`src/rtl/alu_exec_if.sv`:
```
// Operation/result handshake bundle between the issue stage and the execute-stage ALU.
interface alu_exec_if #(parameter int XLEN = 32);
  logic            in_valid;
  logic            in_ready;
  logic [4:0]      alu_signal;
  logic [XLEN-1:0] op_a;
  logic [XLEN-1:0] op_b;
  logic            out_valid;
  logic            out_ready;
  logic [XLEN-1:0] result;
  logic            zero;

  modport master (
    output in_valid, alu_signal, op_a, op_b, out_ready,
    input  in_ready, out_valid, result, zero
  );

  modport slave (
    input  in_valid, alu_signal, op_a, op_b, out_ready,
    output in_ready, out_valid, result, zero
  );
endinterface

```
`src/rtl/alu_exec.sv`:
```
// Execute-stage ALU: single-cycle ops return 1 cycle after accept, shifts take shamt+1 via a serial shifter.
// A held result (out_ready low) blocks new accepts; draining and accepting happen on the same edge.
module alu_exec #(
  parameter int XLEN = 32
) (
  input logic       clk,
  input logic       rst,
  alu_exec_if.slave alu_io
);

  typedef enum logic [1:0] {IDLE, SHIFT, DONE} state_e;
  typedef enum logic [1:0] {SH_SLL, SH_SRL, SH_SRA} shift_e;

  state_e          state_q;
  shift_e          shop_q;
  logic [XLEN-1:0] shreg_q;
  logic [4:0]      cnt_q;
  logic [XLEN-1:0] result_q;
  logic            zero_q;

  logic            accept;
  logic            is_shift;
  logic [4:0]      shamt;
  logic [XLEN-1:0] alu_d;
  logic [XLEN-1:0] shreg_d;
  shift_e          shop_d;

  assign alu_io.in_ready  = !rst && (state_q == IDLE || (state_q == DONE && alu_io.out_ready));
  assign accept           = alu_io.in_valid && alu_io.in_ready;
  assign shamt            = alu_io.op_b[4:0];
  assign alu_io.out_valid = (state_q == DONE);
  assign alu_io.result    = result_q;
  assign alu_io.zero      = zero_q;

  always_comb begin
    alu_d    = '0;
    is_shift = 1'b0;
    shop_d   = SH_SLL;
    case (alu_io.alu_signal)
      5'd0: alu_d = alu_io.op_a + alu_io.op_b;
      5'd1: alu_d = alu_io.op_a - alu_io.op_b;
      5'd3: alu_d = {{(XLEN-1){1'b0}}, ($signed(alu_io.op_a) < $signed(alu_io.op_b))};
      5'd4: alu_d = {{(XLEN-1){1'b0}}, (alu_io.op_a < alu_io.op_b)};
      5'd5: alu_d = alu_io.op_a ^ alu_io.op_b;
      5'd8: alu_d = alu_io.op_a | alu_io.op_b;
      5'd9: alu_d = alu_io.op_a & alu_io.op_b;
      // Shift result here only matters for a zero shift amount.
      5'd2: begin alu_d = alu_io.op_a; is_shift = 1'b1; shop_d = SH_SLL; end
      5'd6: begin alu_d = alu_io.op_a; is_shift = 1'b1; shop_d = SH_SRL; end
      5'd7: begin alu_d = alu_io.op_a; is_shift = 1'b1; shop_d = SH_SRA; end
      default: alu_d = '0;
    endcase
  end

  always_comb begin
    shreg_d = shreg_q;
    case (shop_q)
      SH_SLL:  shreg_d = {shreg_q[XLEN-2:0], 1'b0};
      SH_SRL:  shreg_d = {1'b0, shreg_q[XLEN-1:1]};
      SH_SRA:  shreg_d = {shreg_q[XLEN-1], shreg_q[XLEN-1:1]};
      default: shreg_d = shreg_q;
    endcase
  end

  always_ff @(posedge clk) begin
    if (rst) begin
      state_q  <= IDLE;
      shop_q   <= SH_SLL;
      shreg_q  <= '0;
      cnt_q    <= '0;
      result_q <= '0;
      zero_q   <= 1'b0;
    end else begin
      case (state_q)
        IDLE, DONE: begin
          if (accept) begin
            if (is_shift) begin
              shreg_q <= alu_io.op_a;
              cnt_q   <= shamt;
              shop_q  <= shop_d;
            end
            if (is_shift && shamt != 5'd0) begin
              state_q <= SHIFT;
            end else begin
              state_q  <= DONE;
              result_q <= alu_d;
              zero_q   <= (alu_d == '0);
            end
          end else if (state_q == DONE && alu_io.out_ready) begin
            state_q <= IDLE;
          end
        end
        SHIFT: begin
          shreg_q <= shreg_d;
          cnt_q   <= cnt_q - 5'd1;
          if (cnt_q == 5'd1) begin
            state_q  <= DONE;
            result_q <= shreg_d;
            zero_q   <= (shreg_d == '0);
          end
        end
        default: state_q <= IDLE;
      endcase
    end
  end

endmodule

```
`src/flat_wrapper.sv`:
```
// flat-port wrapper written by rule: the top's interface ports become plain ports
module alu_exec_flat 
#(
  parameter int XLEN = 32
)
  (clk, rst, alu_io_in_valid, alu_io_alu_signal, alu_io_op_a, alu_io_op_b, alu_io_out_ready, alu_io_in_ready, alu_io_out_valid, alu_io_result, alu_io_zero);
  alu_exec_if #(.XLEN(XLEN)) alu_io_i ();
  input logic clk;
  input logic rst;
  input wire logic [$bits(alu_io_i.in_valid)-1:0] alu_io_in_valid;
  input wire logic [$bits(alu_io_i.alu_signal)-1:0] alu_io_alu_signal;
  input wire logic [$bits(alu_io_i.op_a)-1:0] alu_io_op_a;
  input wire logic [$bits(alu_io_i.op_b)-1:0] alu_io_op_b;
  input wire logic [$bits(alu_io_i.out_ready)-1:0] alu_io_out_ready;
  output wire logic [$bits(alu_io_i.in_ready)-1:0] alu_io_in_ready;
  output wire logic [$bits(alu_io_i.out_valid)-1:0] alu_io_out_valid;
  output wire logic [$bits(alu_io_i.result)-1:0] alu_io_result;
  output wire logic [$bits(alu_io_i.zero)-1:0] alu_io_zero;
  assign alu_io_i.in_valid = alu_io_in_valid;
  assign alu_io_i.alu_signal = alu_io_alu_signal;
  assign alu_io_i.op_a = alu_io_op_a;
  assign alu_io_i.op_b = alu_io_op_b;
  assign alu_io_i.out_ready = alu_io_out_ready;
  assign alu_io_in_ready = alu_io_i.in_ready;
  assign alu_io_out_valid = alu_io_i.out_valid;
  assign alu_io_result = alu_io_i.result;
  assign alu_io_zero = alu_io_i.zero;
  alu_exec #(.XLEN(XLEN)) u_core (.clk(clk), .rst(rst), .alu_io(alu_io_i));
endmodule
```
`config.mk`:
```
export PLATFORM = ihp-sg13g2
export DESIGN_NAME = alu_exec_flat
export DESIGN_NICKNAME = d
export VERILOG_FILES = /design/src/rtl/alu_exec_if.sv /design/src/rtl/alu_exec.sv /design/src/flat_wrapper.sv
export SDC_FILE = /design/constraint.sdc
export NUM_CORES = 1
export LEC_CHECK = 0
export ABC_AREA = 1
export BUFFER_PORTS_ARGS = -buffer_cell sg13g2_buf_2
export CAP_MARGIN = 15
export CORE_MARGIN = 30
export CORE_UTILIZATION = 45
export DETAILED_ROUTE_END_ITERATION = 12
export PLACE_DENSITY = 0.7
export RECOVER_POWER = 25
export SLEW_MARGIN = 20
export SYNTH_ARGS = -nofsm -noshare
export SYNTH_HDL_FRONTEND = slang
export SYNTH_SLANG_ARGS = --single-unit
export TNS_END_PERCENT = 10
```
`constraint.sdc`:
```
create_clock -name clk -period 2.2 [get_ports clk]
set_input_delay 0.11 -clock clk [delete_from_list [all_inputs] [get_ports clk]]
set_output_delay 0.11 -clock clk [all_outputs]
set_load 0.005 [all_outputs]
```
==> summary.json, run 1 <==
{
  "outcome": {
    "run_status": "complete, but fails checks",
    "failed_checks": "max-fanout violations, negative setup slack"
  },
  "cells_and_area": {
    "diode_count": 0,
    "finalNetCount": 2072,
    "p_r_area_growth_vs_syn_pct": 34.7,
    "fillers": 1973,
    "finalNonFillerCells": 2003,
    "layout-drive-gt1-share": 0.142
  },
  "route": {
    "drt_first_iter_violations": 811,
    "first_pass_iters": 5,
    "route.detailed.wl_per_inst_um": 23.6,
    "num_vias": 11600,
    "postRouteWirelength_um": 47300,
    "viasPerCell": 5.80,
    "post_route_antenna_net_violation_count": 0,
    "drcViolationCount": 0
  },
  "pwr": {
    "power.density_cell_area_mw_per_mm2": 218,
    "total_leakage_power_nw": 884,
    "p_seq_frac": 0.427,
    "power_switching_share": 0.242,
    "power.switching_mw": 1.08,
    "internal_power_mw": 3.38,
    "vdd_ir_drop_max_v": 0.00660,
    "share_clk_of_total_power": 0.350,
    "p_comb_frac": 0.222
  },
  "worst_setup_path": {
    "critPathMostFrequentCell": "sg13g2_buf_1",
    "worstSetupEndpointType": "flop",
    "critical-path-max-stage-delay_ns": 0.17,
    "worst_ep_arrival_time_ns": 2.74,
    "worstPathBufferInverterCount": 20,
    "worst-endpoint-required_ns": 2.36,
    "crit_family": "buffers and inverters",
    "crit_type": "in -> reg",
    "start_kind": "input port",
    "slowest_stage_cell_crit_path": "sg13g2_nor2_1",
    "crit_fanout": 4
  },
  "clocking": {
    "clock_sinks": 74,
    "cts.reportedPaths.clkPinSlew_ns": 0.03,
    "clock_latency_ns": 0.30,
    "tritoncts": "built",
    "cts_htree_levels": 4,
    "cts_buf_count": 17,
    "clock_tree_root_driver_cell": "sg13g2_buf_8",
    "clock_tree.buffer_depth": 2
  },
  "logic_synthesis": {
    "yosys_warnings": 1,
    "synthDistinctLibCells": 33,
    "synth_largest_type_area_fraction": 0.238,
    "postSynthCellCount": 1442,
    "ys_seq_area_frac": 0.238,
    "synth.largest_area_cell": "sg13g2_dfrbpq_1",
    "synth.cell_area_mm2": 0.0152,
    "postSynthAreaPerCell_um2": 10.6,
    "synth_seq_cells": 74,
    "yosys-top-cells-area": "sg13g2_dfrbpq_1 (24%), sg13g2_nand2_1 (12%), sg13g2_nor2_1 (12%)"
  },
  "timing": {
    "finish_stage_setup_viols": 39,
    "report.final.hold_viol_count": 0,
    "max_freq_mhz": 388,
    "fanout_violations": 1,
    "finalCritPeriodShare": 1.17,
    "tightestPinTransition_ns": 0.362,
    "grt_setup_unrepaired": "yes",
    "report.final.slew_viol_count": 0,
    "relSlewSlack": 0.856,
    "finalWorstPathRequiredPeriod_ns": 2.58,
    "setup-tns-final_ns": -5.31,
    "postLayoutSetupSlackWorst_ns": -0.378,
    "finClkSkew_ns": 0.00857
  },
  "floorplan": {
    "floorplan.tapcells": 0,
    "start_util": 0.458,
    "design.die.area_mm2": 0.0595,
    "core_area_mm2": 0.0333,
    "top_level_ports": 108,
    "std_cell_rows": 48,
    "die_h_um": 244,
    "horizontal_extent_of_the_die_um": 244
  },
  "placement": {
    "gp_congestion": 0.523,
    "post-place-cells": 1902,
    "dp_hpwl_um": 38100,
    "io_buffers": 107,
    "dpl_worst_slack_ns": -0.630
  },
  "grt": {
    "grt_first_pass_wirelength_um": 68700,
    "overall_overflow_remaining_after_global_route": 0,
    "maximum_number_of_pins_on_one_net_before_global_route_repair": 17,
    "global_route.usage.total": 0.0991,
    "antenna_found_initial": 0,
    "number_of_global_route_vias_before_repair": 10700
  },
  "min_path": {
    "hold_path.class": "in -> reg"
  },
  "job": {
    "max_cap_viol_count": 0
  }
}
power by group through the flow:
stage / logic, mW / registers, mW / clock network (mW)
after floorplan: 0.527 / 1.92 / 0
after global placement: 0.875 / 1.92 / 0
after detailed placement: 0.892 / 1.92 / 0
after CTS: 0.907 / 1.91 / 1.58
after global routing: 1.10 / 1.91 / 1.63
final: 0.992 / 1.91 / 1.56
registers in the layout (all words and copies together) (netlist names):
name,flops
u_core.alu_io.result,32
u_core.shreg_q,32
u_core.cnt_q,5
u_core.shop_q,2
u_core.state_q,2
u_core.alu_io.zero,1
final cells by class:
class | count | area, um2 | area share
clock inverter | 6 | 32.7 | 0.00159
timing repair buffer | 536 | 4390 | 0.214
tie | 74 | 537 | 0.0262
clock buffer | 17 | 749 | 0.0365
multi-input combinational | 1138 | 10300 | 0.502
sequential | 74 | 3630 | 0.177
inverter | 158 | 891 | 0.0434
logic make-up (layout without fill, tap and decap cells):
group	after synthesis	count (layout)	share of synthesized area
AO/OA/AOI/OAI	369	369	0.245
XOR/XNOR	12	12	0.0114
flip-flops	74	74	0.238
other	1	74	0.000477
buffers and inverters	229	717	0.103
AND/OR/NAND/NOR	757	757	0.402
path summary, 6_finish.rpt:
check | start | to | slack, ns | cells past startpoint
worst max-delay path | alu_io_alu_signal[3] | u_core.alu_io.result[24] | -0.38 | 31
worst max register to register | u_core.state_q[0] | u_core.alu_io.zero | -0.20 | 25
worst min-delay path | alu_io_op_a[18] | u_core.shreg_q[18] | 0.08 | 3
worst min register to register | u_core.alu_io.result[31] | u_core.alu_io.result[31] | 0.31 | 2
placed cells by master (no fill, tap or decap), types with 3 or more instances in the layout:
| cell | netlist | final |
|---|---|---|
| sg13g2_inv_2 | 2 | 8 |
| sg13g2_xnor2_1 | 11 | 11 |
| sg13g2_a21oi_1 | 177 | 168 |
| sg13g2_buf_16 | 0 | 18 |
| sg13g2_nor2_1 | 250 | 238 |
| sg13g2_nand2_1 | 261 | 233 |
| sg13g2_buf_4 | 1 | 4 |
| sg13g2_inv_4 | 2 | 3 |
| sg13g2_nand3b_1 | 6 | 6 |
| sg13g2_nor2b_2 | 4 | 6 |
| sg13g2_a22oi_1 | 15 | 15 |
| sg13g2_buf_1 | 57 | 407 |
| sg13g2_nor2b_1 | 38 | 36 |
| sg13g2_and2_1 | 7 | 7 |
| sg13g2_nand2_2 | 56 | 84 |
| sg13g2_buf_2 | 3 | 111 |
| sg13g2_inv_1 | 154 | 153 |
| sg13g2_a221oi_1 | 55 | 55 |
| sg13g2_o21ai_1 | 108 | 108 |
| sg13g2_buf_8 | 10 | 12 |
| sg13g2_nor3_2 | 0 | 8 |
| sg13g2_a21o_1 | 11 | 11 |
| sg13g2_nand4_1 | 11 | 11 |
| sg13g2_nor3_1 | 27 | 19 |
| sg13g2_a21oi_2 | 3 | 12 |
| sg13g2_nand3_1 | 75 | 75 |
| sg13g2_dfrbpq_1 | 74 | 73 |
| sg13g2_tiehi | 1 | 74 |
| sg13g2_nor2_2 | 3 | 15 |
| sg13g2_nand2b_1 | 12 | 12 |
what timing repair did:
action                     CTS  global route
pin swaps                   10            47
resized for setup           17            84
setup buffers                1            76
setup endpoints to repair    6            14
hold endpoints to repair     3             0
hold buffers                 1             0
stage by stage:
step                cell area (um2)   util  hold WS, ns  power (mW)
floorplan                     15800      -        0.228        2.44
global placement              18700  0.562        0.299        2.80
detailed placement            18700  0.562        0.303        2.82
CTS                           19600  0.588       0.0743        4.39
global route                  20500  0.616       0.0577        4.63
finish                        20500  0.616       0.0754        4.46
cells in the mapped netlist, drive strengths merged:
cell type and number:
a21o 11, a21oi 180, a221oi 55, a22oi 15, and2 7, and3 1
buf 71, dfrbpq 74, inv 158, nand2 317, nand2b 14, nand3 75
nand3b 6, nand4 11, nor2 253, nor2b 42, nor3 27, nor4 2
o21ai 108, or2 2, tiehi 1, xnor2 11, xor2 1
layer usage:
metal / GRT usage / vias up / wire [um]
Metal4: 0.00516 / 6 / 4090
Metal1: - / 5897 / -
Metal5: 0.000529 / - / 65
Metal2: 0.244 / 5141 / 23200
Metal3: 0.156 / 564 / 20000
worst min-delay path, stage by stage:
cell	delay [ns]
sg13g2_buf_2	0.10
sg13g2_a21oi_1	0.08
sg13g2_a21oi_1	0.05
No activity file was read; power rests on OpenSTA's default activity.
==> inputs of run 2 (changes only) <==
--- a/config.mk
+++ b/config.mk
@@ -13,6 +13,8 @@
 export DETAILED_ROUTE_END_ITERATION = 12
 export PLACE_DENSITY = 0.7
 export RECOVER_POWER = 25
+export SKIP_CTS_REPAIR_TIMING = 1
+export SKIP_LAST_GASP = 1
 export SLEW_MARGIN = 20
 export SYNTH_ARGS = -nofsm -noshare
 export SYNTH_HDL_FRONTEND = slang
==> run 2 against run 1 <==
The flow still finishes with violations (max-fanout violations, negative setup slack). Maximum frequency is 7.7% higher. Setup slack better by 0.18 ns. Total power fell by 1.9%. Sequential share of layout area increased by 0.90 points. Critical endpoint is now u_core.alu_io.zero. Largest cell class unchanged.
==> summary.json, run 2 (synthesized netlist as in run 1, its figures left out) <==
{
  "clocking": {
    "clock_sinks": {"value": 74, "change": "unchanged"},
    "cts_buf_count": {"value": 17, "change": "unchanged"},
    "clock_latency": {"value": 0.30, "unit": "ns", "change": "about the same"},
    "clock_tree_root_driver_cell": "sg13g2_buf_8",
    "clock_tree.buffer_depth": {"value": 2, "change": "unchanged"},
    "cts.reportedPaths.clkPinSlew": {"value": 0.03, "unit": "ns", "change": "about the same"},
    "cts_htree_levels": {"value": 4, "change": "unchanged"},
    "tritoncts": "built"
  },
  "timing": {
    "finalWorstPathRequiredPeriod": {"value": 2.39, "unit": "ns", "change": "-0.183 ns"},
    "report.final.slew_viol_count": {"value": 0, "change": "unchanged"},
    "finalCritPeriodShare": {"value": 1.09, "change": "-0.0833"},
    "max_freq": {"value": 418, "unit": "MHz", "change": "+7.7%"},
    "report.final.hold_viol_count": {"value": 0, "change": "unchanged"},
    "postLayoutSetupSlackWorst": {"value": -0.195, "unit": "ns", "change": "+0.183 ns"},
    "grt_setup_unrepaired": "yes",
    "finish_stage_setup_viols": {"value": 8, "change": "-79%"},
    "fanout_violations": {"value": 1, "change": "unchanged"},
    "tightestPinTransition": {"value": 0.398, "unit": "ns", "change": "+0.0364 ns"},
    "relSlewSlack": {"value": 0.841, "change": "-0.0145"},
    "finClkSkew": {"value": 0.0107, "unit": "ns", "change": "+0.00211 ns"}
  },
  "pwr": {
    "power.switching": {"value": 1.04, "unit": "mW", "change": "-3.8%"},
    "total_leakage_power": {"value": 924, "unit": "nW", "change": "+4.6%"},
    "p_comb_frac": {"value": 0.209, "change": "-0.013"},
    "internal_power": {"value": 3.34, "unit": "mW", "change": "-1.3%"},
    "p_seq_frac": {"value": 0.435, "change": "+0.008"},
    "power_switching_share": {"value": 0.237, "change": "-0.00470"},
    "power.density_cell_area": {"value": 224, "unit": "mW/mm2", "change": "+3.2%"},
    "vdd_ir_drop_max": {"value": 0.00907, "unit": "V", "change": "+37%"},
    "share_clk_of_total_power": {"value": 0.356, "change": "+0.006"}
  },
  "worst_setup_path": {
    "crit_fanout": {"value": 4, "change": "unchanged"},
    "worst-endpoint-required": {"value": 2.37, "unit": "ns", "change": "about the same"},
    "critPathMostFrequentCell": "sg13g2_nor2_1",
    "worstSetupEndpointType": "flop",
    "crit_type": "in -> reg",
    "slowest_stage_cell_crit_path": "sg13g2_nand4_1",
    "start_kind": "input port",
    "critical-path-max-stage-delay": {"value": 0.18, "unit": "ns", "change": "about the same"},
    "worst_ep_arrival_time": {"value": 2.56, "unit": "ns", "change": "-0.18 ns"}
  },
  "cells_and_area": {
    "finalNetCount": {"value": 1996, "change": "-3.7%"},
    "post-route-cell-area": {"value": 0.0195, "unit": "mm2", "change": "-4.9%"},
    "most_common_cell_after_layout_fill_and_taps_aside": "sg13g2_buf_1",
    "most-common-layout-cells": "sg13g2_buf_1 (352), sg13g2_nand2_1 (253), sg13g2_nor2_1 (247), sg13g2_a21oi_1 (177), sg13g2_inv_1 (159)",
    "postLayoutCoreUtil": {"value": 0.586, "change": "-0.0300"},
    "diode_count": {"value": 0, "change": "unchanged"},
    "layout-drive-gt1-share": {"value": 0.111, "change": "-0.0313"},
    "p_r_area_growth_vs_syn_pct": 28.1,
    "fillers": {"value": 2060, "change": "+4.4%"}
  },
  "grt": {
    "number_of_global_route_vias_before_repair": {"value": 10700, "change": "-0.27%"},
    "grt_first_pass_wirelength": {"value": 68500, "unit": "um", "change": "-0.24%"},
    "antenna_found_initial": {"value": 0, "change": "unchanged"},
    "maximum_number_of_pins_on_one_net_before_global_route_repair": {"value": 17, "change": "unchanged"},
    "overall_overflow_remaining_after_global_route": {"value": 0, "change": "unchanged"},
    "global_route.usage.total": {"value": 0.0988, "change": "-0.000261"}
  },
  "route": {
    "route.detailed.wl_per_inst": {"value": 23.1, "unit": "um", "change": "-2.3%"},
    "first_pass_iters": {"value": 5, "change": "unchanged"},
    "drt_first_iter_violations": {"value": 790, "change": "-2.6%"},
    "num_vias": {"value": 11100, "change": "-4.5%"},
    "postRouteWirelength": {"value": 44500, "unit": "um", "change": "-6.0%"},
    "drcViolationCount": {"value": 0, "change": "unchanged"},
    "viasPerCell": {"value": 5.76, "change": "-0.69%"},
    "post_route_antenna_net_violation_count": {"value": 0, "change": "unchanged"}
  },
  "floorplan": {
    "top_level_ports": {"value": 108, "change": "unchanged"},
    "start_util": {"value": 0.458, "change": "unchanged"},
    "core_area": {"value": 0.0333, "unit": "mm2", "change": "unchanged"},
    "horizontal_extent_of_the_die": {"value": 244, "unit": "um", "change": "unchanged"},
    "die_h": {"value": 244, "unit": "um", "change": "unchanged"},
    "std_cell_rows": {"value": 48, "change": "unchanged"},
    "design.die.area": {"value": 0.0595, "unit": "mm2", "change": "unchanged"},
    "floorplan.tapcells": {"value": 0, "change": "unchanged"}
  },
  "outcome": {
    "run_status": "complete, but fails checks",
    "failed_checks": "max-fanout violations, negative setup slack"
  },
  "placement": {
    "gp_congestion": {"value": 0.523, "change": "unchanged"},
    "dp_hpwl": {"value": 38100, "unit": "um", "change": "unchanged"},
    "place_area": {"value": 0.0187, "unit": "mm2", "change": "unchanged"},
    "io_buffers": {"value": 107, "change": "unchanged"}
  },
  "min_path": {
    "hold_path.class": "in -> reg"
  },
  "job": {
    "max_cap_viol_count": {"value": 0, "change": "unchanged"}
  }
}
## run 2: cell types whose count changed in the layout (fill, tap and decap cells not counted), moves of 8 or more
cell and delta:
sg13g2_buf_2 -8, sg13g2_a21oi_1 +9, sg13g2_nand2_2 -20, sg13g2_nor2_1 +9, sg13g2_nor2_2 -9, sg13g2_nand2_1 +20
sg13g2_buf_1 -55, sg13g2_a21oi_2 -9
## run 2: path summary, 6_finish.rpt
check | cells past startpoint | start | slack, ns | to
max | 30 | alu_io_alu_signal[1] | -0.19 | u_core.alu_io.zero
min reg2reg | 2 | u_core.shreg_q[4] | 0.31 | u_core.shreg_q[4]
max reg2reg | 25 | u_core.state_q[0] | -0.19 | u_core.alu_io.zero
min | 2 | rst | 0.01 | u_core.alu_io.result[31]
## run 2: power by group through the flow
stage                     Combinational [mW]  Sequential [mW]  Clock, mW
after floorplan                        0.527             1.92          0
after global placement                 0.875             1.92          0
after detailed placement               0.892             1.92          0
after CTS                              0.897             1.91       1.58
after global routing                    1.02             1.91       1.63
final                                  0.914             1.91       1.56
## run 2: final cells by class
class                      instances  area [um2]  share of cell area
tie                               74         537              0.0275
sequential                        74        3630               0.186
clock buffer                      17         749              0.0384
clock inverter                     6        32.7             0.00167
inverter                         158         876              0.0449
multi-input combinational       1138       10100               0.517
timing repair buffer             460        3600               0.184
## run 2: through the flow
step / setup WS [ns] / power (mW) / hold WS [ns] / instances / TNS (ns)
finish: -0.195 / 4.38 / 0.0133 / 1927 / -0.671
detailed placement: -0.630 / 2.82 / 0.303 / 1902 / -4.57
global route: -0.474 / 4.56 / 0.00134 / 1927 / -3.70
CTS: -0.324 / 4.38 / -0.0165 / 1925 / -0.625
global placement: -0.607 / 2.80 / 0.299 / 1902 / -3.33
floorplan: -0.0439 / 2.44 / 0.228 / 1515 / -0.0554
## run 2: worst max-delay path, delay by kind of cell
family / cells / cell delay [ns]
AO/OA/AOI/OAI: 2 / 0.15
buffers and inverters: 4 / 0.26
AND/OR/NAND/NOR: 24 / 2.03
## run 2: per-layer routing
layer / GRT usage / part of all wire / wire [um] / vias up
Metal2: 0.244 / 0.49 / 21600 / 4880
Metal1: - / - / - / 5731
Metal3: 0.156 / 0.43 / 19400 / 461
Metal4: 0.00464 / 0.076 / 3390 / 19
Metal5: 0.000529 / 0.0037 / 164 / -
==> inputs of run 3 (changes only) <==
==> constraint.sdc (replaced) <==
create_clock -name clk -period 2 [get_ports clk]
set_input_delay 0.1 -clock clk [delete_from_list [all_inputs] [get_ports clk]]
set_output_delay 0.1 -clock clk [all_outputs]
set_load 0.005 [all_outputs]
==> run 3 against run 2 <==
The run still ends with max-fanout violations, negative setup slack unresolved. Routed wire length rose by 1.8%. Sequential cell count is the same. Critical path depth is 2 lower. Highest routed layer unchanged.
==> summary.json, run 3 (synthesized netlist as in run 1, its figures left out) <==
{
  "cells_and_area": {
    "most_common_cell_after_layout_fill_and_taps_aside": "sg13g2_buf_1",
    "finalNetCount": {"value": 2050, "change": "+2.7%"},
    "most-common-layout-cells": "sg13g2_buf_1 (406), sg13g2_nor2_1 (241), sg13g2_nand2_1 (229), sg13g2_a21oi_1 (176), sg13g2_inv_1 (158)",
    "diode_count": {"value": 0, "change": "unchanged"},
    "p_r_area_growth_vs_syn_pct": 32.0,
    "post-route-cell-area": {"value": 0.0201, "unit": "mm2", "change": "+3.0%"},
    "postLayoutCoreUtil": {"value": 0.604, "change": "+0.0178"},
    "layout-drive-gt1-share": {"value": 0.124, "change": "+0.0136"}
  },
  "floorplan": {
    "horizontal_extent_of_the_die": {"value": 244, "unit": "um", "change": "unchanged"},
    "floorplan.tapcells": {"value": 0, "change": "unchanged"},
    "start_util": {"value": 0.458, "change": "unchanged"},
    "die_h": {"value": 244, "unit": "um", "change": "unchanged"},
    "std_cell_rows": {"value": 48, "change": "unchanged"},
    "design.die.area": {"value": 0.0595, "unit": "mm2", "change": "unchanged"},
    "top_level_ports": {"value": 108, "change": "unchanged"},
    "core_area": {"value": 0.0333, "unit": "mm2", "change": "unchanged"}
  },
  "pwr": {
    "power.density_cell_area": {"value": 243, "unit": "mW/mm2", "change": "+8.3%"},
    "vdd_ir_drop_max": {"value": 0.00929, "unit": "V", "change": "+2.4%"},
    "total_leakage_power": {"value": 893, "unit": "nW", "change": "-3.4%"}
  },
  "route": {
    "post_route_antenna_net_violation_count": {"value": 0, "change": "unchanged"},
    "route.detailed.wl_per_inst": {"value": 22.9, "unit": "um", "change": "-1.0%"},
    "drcViolationCount": {"value": 0, "change": "unchanged"},
    "viasPerCell": {"value": 5.76, "change": "about the same"},
    "postRouteWirelength": {"value": 45300, "unit": "um", "change": "+1.8%"},
    "num_vias": {"value": 11400, "change": "+2.8%"},
    "first_pass_iters": {"value": 6, "change": "+1"},
    "drt_first_iter_violations": {"value": 740, "change": "-6.3%"}
  },
  "clocking": {
    "cts_buf_count": {"value": 17, "change": "unchanged"},
    "cts.reportedPaths.clkPinSlew": {"value": 0.03, "unit": "ns", "change": "about the same"},
    "tritoncts": "built",
    "clock_latency": {"value": 0.30, "unit": "ns", "change": "about the same"},
    "clock_tree.buffer_depth": {"value": 2, "change": "unchanged"},
    "clock_tree_root_driver_cell": "sg13g2_buf_8",
    "clock_sinks": {"value": 74, "change": "unchanged"},
    "cts_htree_levels": {"value": 4, "change": "unchanged"}
  },
  "timing": {
    "report.final.hold_viol_count": {"value": 0, "change": "unchanged"},
    "tightestPinTransition": {"value": 0.378, "unit": "ns", "change": "-0.0198 ns"},
    "report.final.slew_viol_count": {"value": 0, "change": "unchanged"},
    "finish_stage_setup_viols": {"value": 12, "change": "+4"},
    "fanout_violations": {"value": 1, "change": "unchanged"},
    "relSlewSlack": {"value": 0.849, "change": "+0.00789"},
    "postLayoutSetupSlackWorst": {"value": -0.453, "unit": "ns", "change": "-0.258 ns"},
    "finalCritPeriodShare": 1.23,
    "finalWorstPathRequiredPeriod_ns": 2.45,
    "finClkSkew": {"value": 0.0126, "unit": "ns", "change": "+0.00187 ns"},
    "grt_setup_unrepaired": "yes",
    "max_freq_mhz": 408,
    "setup-tns-final": {"value": -2.52, "unit": "ns", "change": "-1.85 ns"}
  },
  "grt": {
    "grt_first_pass_wirelength": {"value": 68900, "unit": "um", "change": "+0.60%"},
    "antenna_found_initial": {"value": 0, "change": "unchanged"},
    "global_route.usage.total": {"value": 0.0999, "change": "+0.00111"},
    "number_of_global_route_vias_before_repair": {"value": 10700, "change": "+0.29%"},
    "maximum_number_of_pins_on_one_net_before_global_route_repair": {"value": 17, "change": "unchanged"},
    "overall_overflow_remaining_after_global_route": {"value": 0, "change": "unchanged"}
  },
  "outcome": {
    "run_status": "complete, but fails checks",
    "failed_checks": "max-fanout violations, negative setup slack"
  },
  "worst_setup_path": {
    "crit_cells": {"value": 28, "change": "-6.7%"},
    "worstPathBufferInverterCount": {"value": 4, "change": "unchanged"},
    "worst-endpoint-required": {"value": 2.17, "unit": "ns", "change": "-0.20 ns"},
    "worst_r2r_path_depth": {"value": 25, "change": "unchanged"},
    "crit_family": "simple AND/OR/NAND/NOR gates",
    "worstSetupEndpointType": "flop",
    "start_kind": "input port",
    "crit_type": "in -> reg",
    "critical-path-max-stage-delay": {"value": 0.19, "unit": "ns", "change": "about the same"},
    "crit_fanout": {"value": 8, "change": "+4"},
    "timing.critical_path.from": "alu_io_alu_signal[4]",
    "slowest_stage_cell_crit_path": "sg13g2_buf_1",
    "worst_ep_arrival_time": {"value": 2.62, "unit": "ns", "change": "+0.06 ns"},
    "reg2reg_from": "u_core.state_q[0]",
    "critPathMostFrequentCell": "sg13g2_nand3_1"
  },
  "job": {
    "max_cap_viol_count": {"value": 0, "change": "unchanged"}
  },
  "placement": {
    "gp_congestion": {"value": 0.523, "change": "about the same"},
    "io_buffers": {"value": 107, "change": "unchanged"},
    "dp_hpwl": {"value": 38500, "unit": "um", "change": "+0.94%"},
    "place_area": {"value": 0.0189, "unit": "mm2", "change": "+1.2%"}
  },
  "min_path": {
    "startpoint_of_the_lowest_slack_hold_path": "alu_io_op_a[19]",
    "hold_path.class": "in -> reg",
    "worst_hold_path_cell_count": {"value": 3, "change": "+1"}
  }
}
==> run 3: per-stage QoR <==
| step | power (mW) | hold slack [ns] | std cells | worst slack (ns) |
|---|---|---|---|---|
| floorplan | 2.69 | 0.218 | 1515 | -0.234 |
| global placement | 3.09 | 0.266 | 1940 | -0.757 |
| detailed placement | 3.11 | 0.262 | 1940 | -0.800 |
| CTS | 4.84 | -0.0698 | 1963 | -0.534 |
| global route | 5.08 | 0.0654 | 1981 | -0.648 |
| finish | 4.88 | 0.0823 | 1981 | -0.453 |
==> run 3: path summary, 6_finish.rpt <==
path | end | slack (ns)
worst max register to register | u_core.alu_io.zero | -0.40
worst max-delay path | u_core.alu_io.zero | -0.45
worst min register to register | u_core.alu_io.result[31] | 0.31
worst min-delay path | u_core.shreg_q[19] | 0.08
==> run 3: cell type report <==
cell class              count  area, um2
clock buffers              17        749
clock inverters             6       32.7
fillers                  2015      13200
inverters                 158        882
multi-input cells        1138      10200
flip-flops and latches     74       3630
tie cells                  74        537
repair buffers            514       4060
==> run 3: where the power goes <==
group          switching, mW  internal [mW]
clock network          0.518           1.21
registers             0.0237           2.07
logic                  0.635          0.427
==> run 3: tightest hold or removal path, stage by stage <==
cell and delay (ns):
sg13g2_buf_2 0.11, sg13g2_a21oi_1 0.08, sg13g2_a21oi_1 0.06
==> run 3: routing by layer <==
metal	vias up	part of all wire	wire length [um]	track usage
Metal4	8	0.070	3160	0.00361
Metal2	5066	0.50	22500	0.251
Metal1	5841	-	-	-
Metal5	-	0.00029	13	0
Metal3	487	0.43	19600	0.156
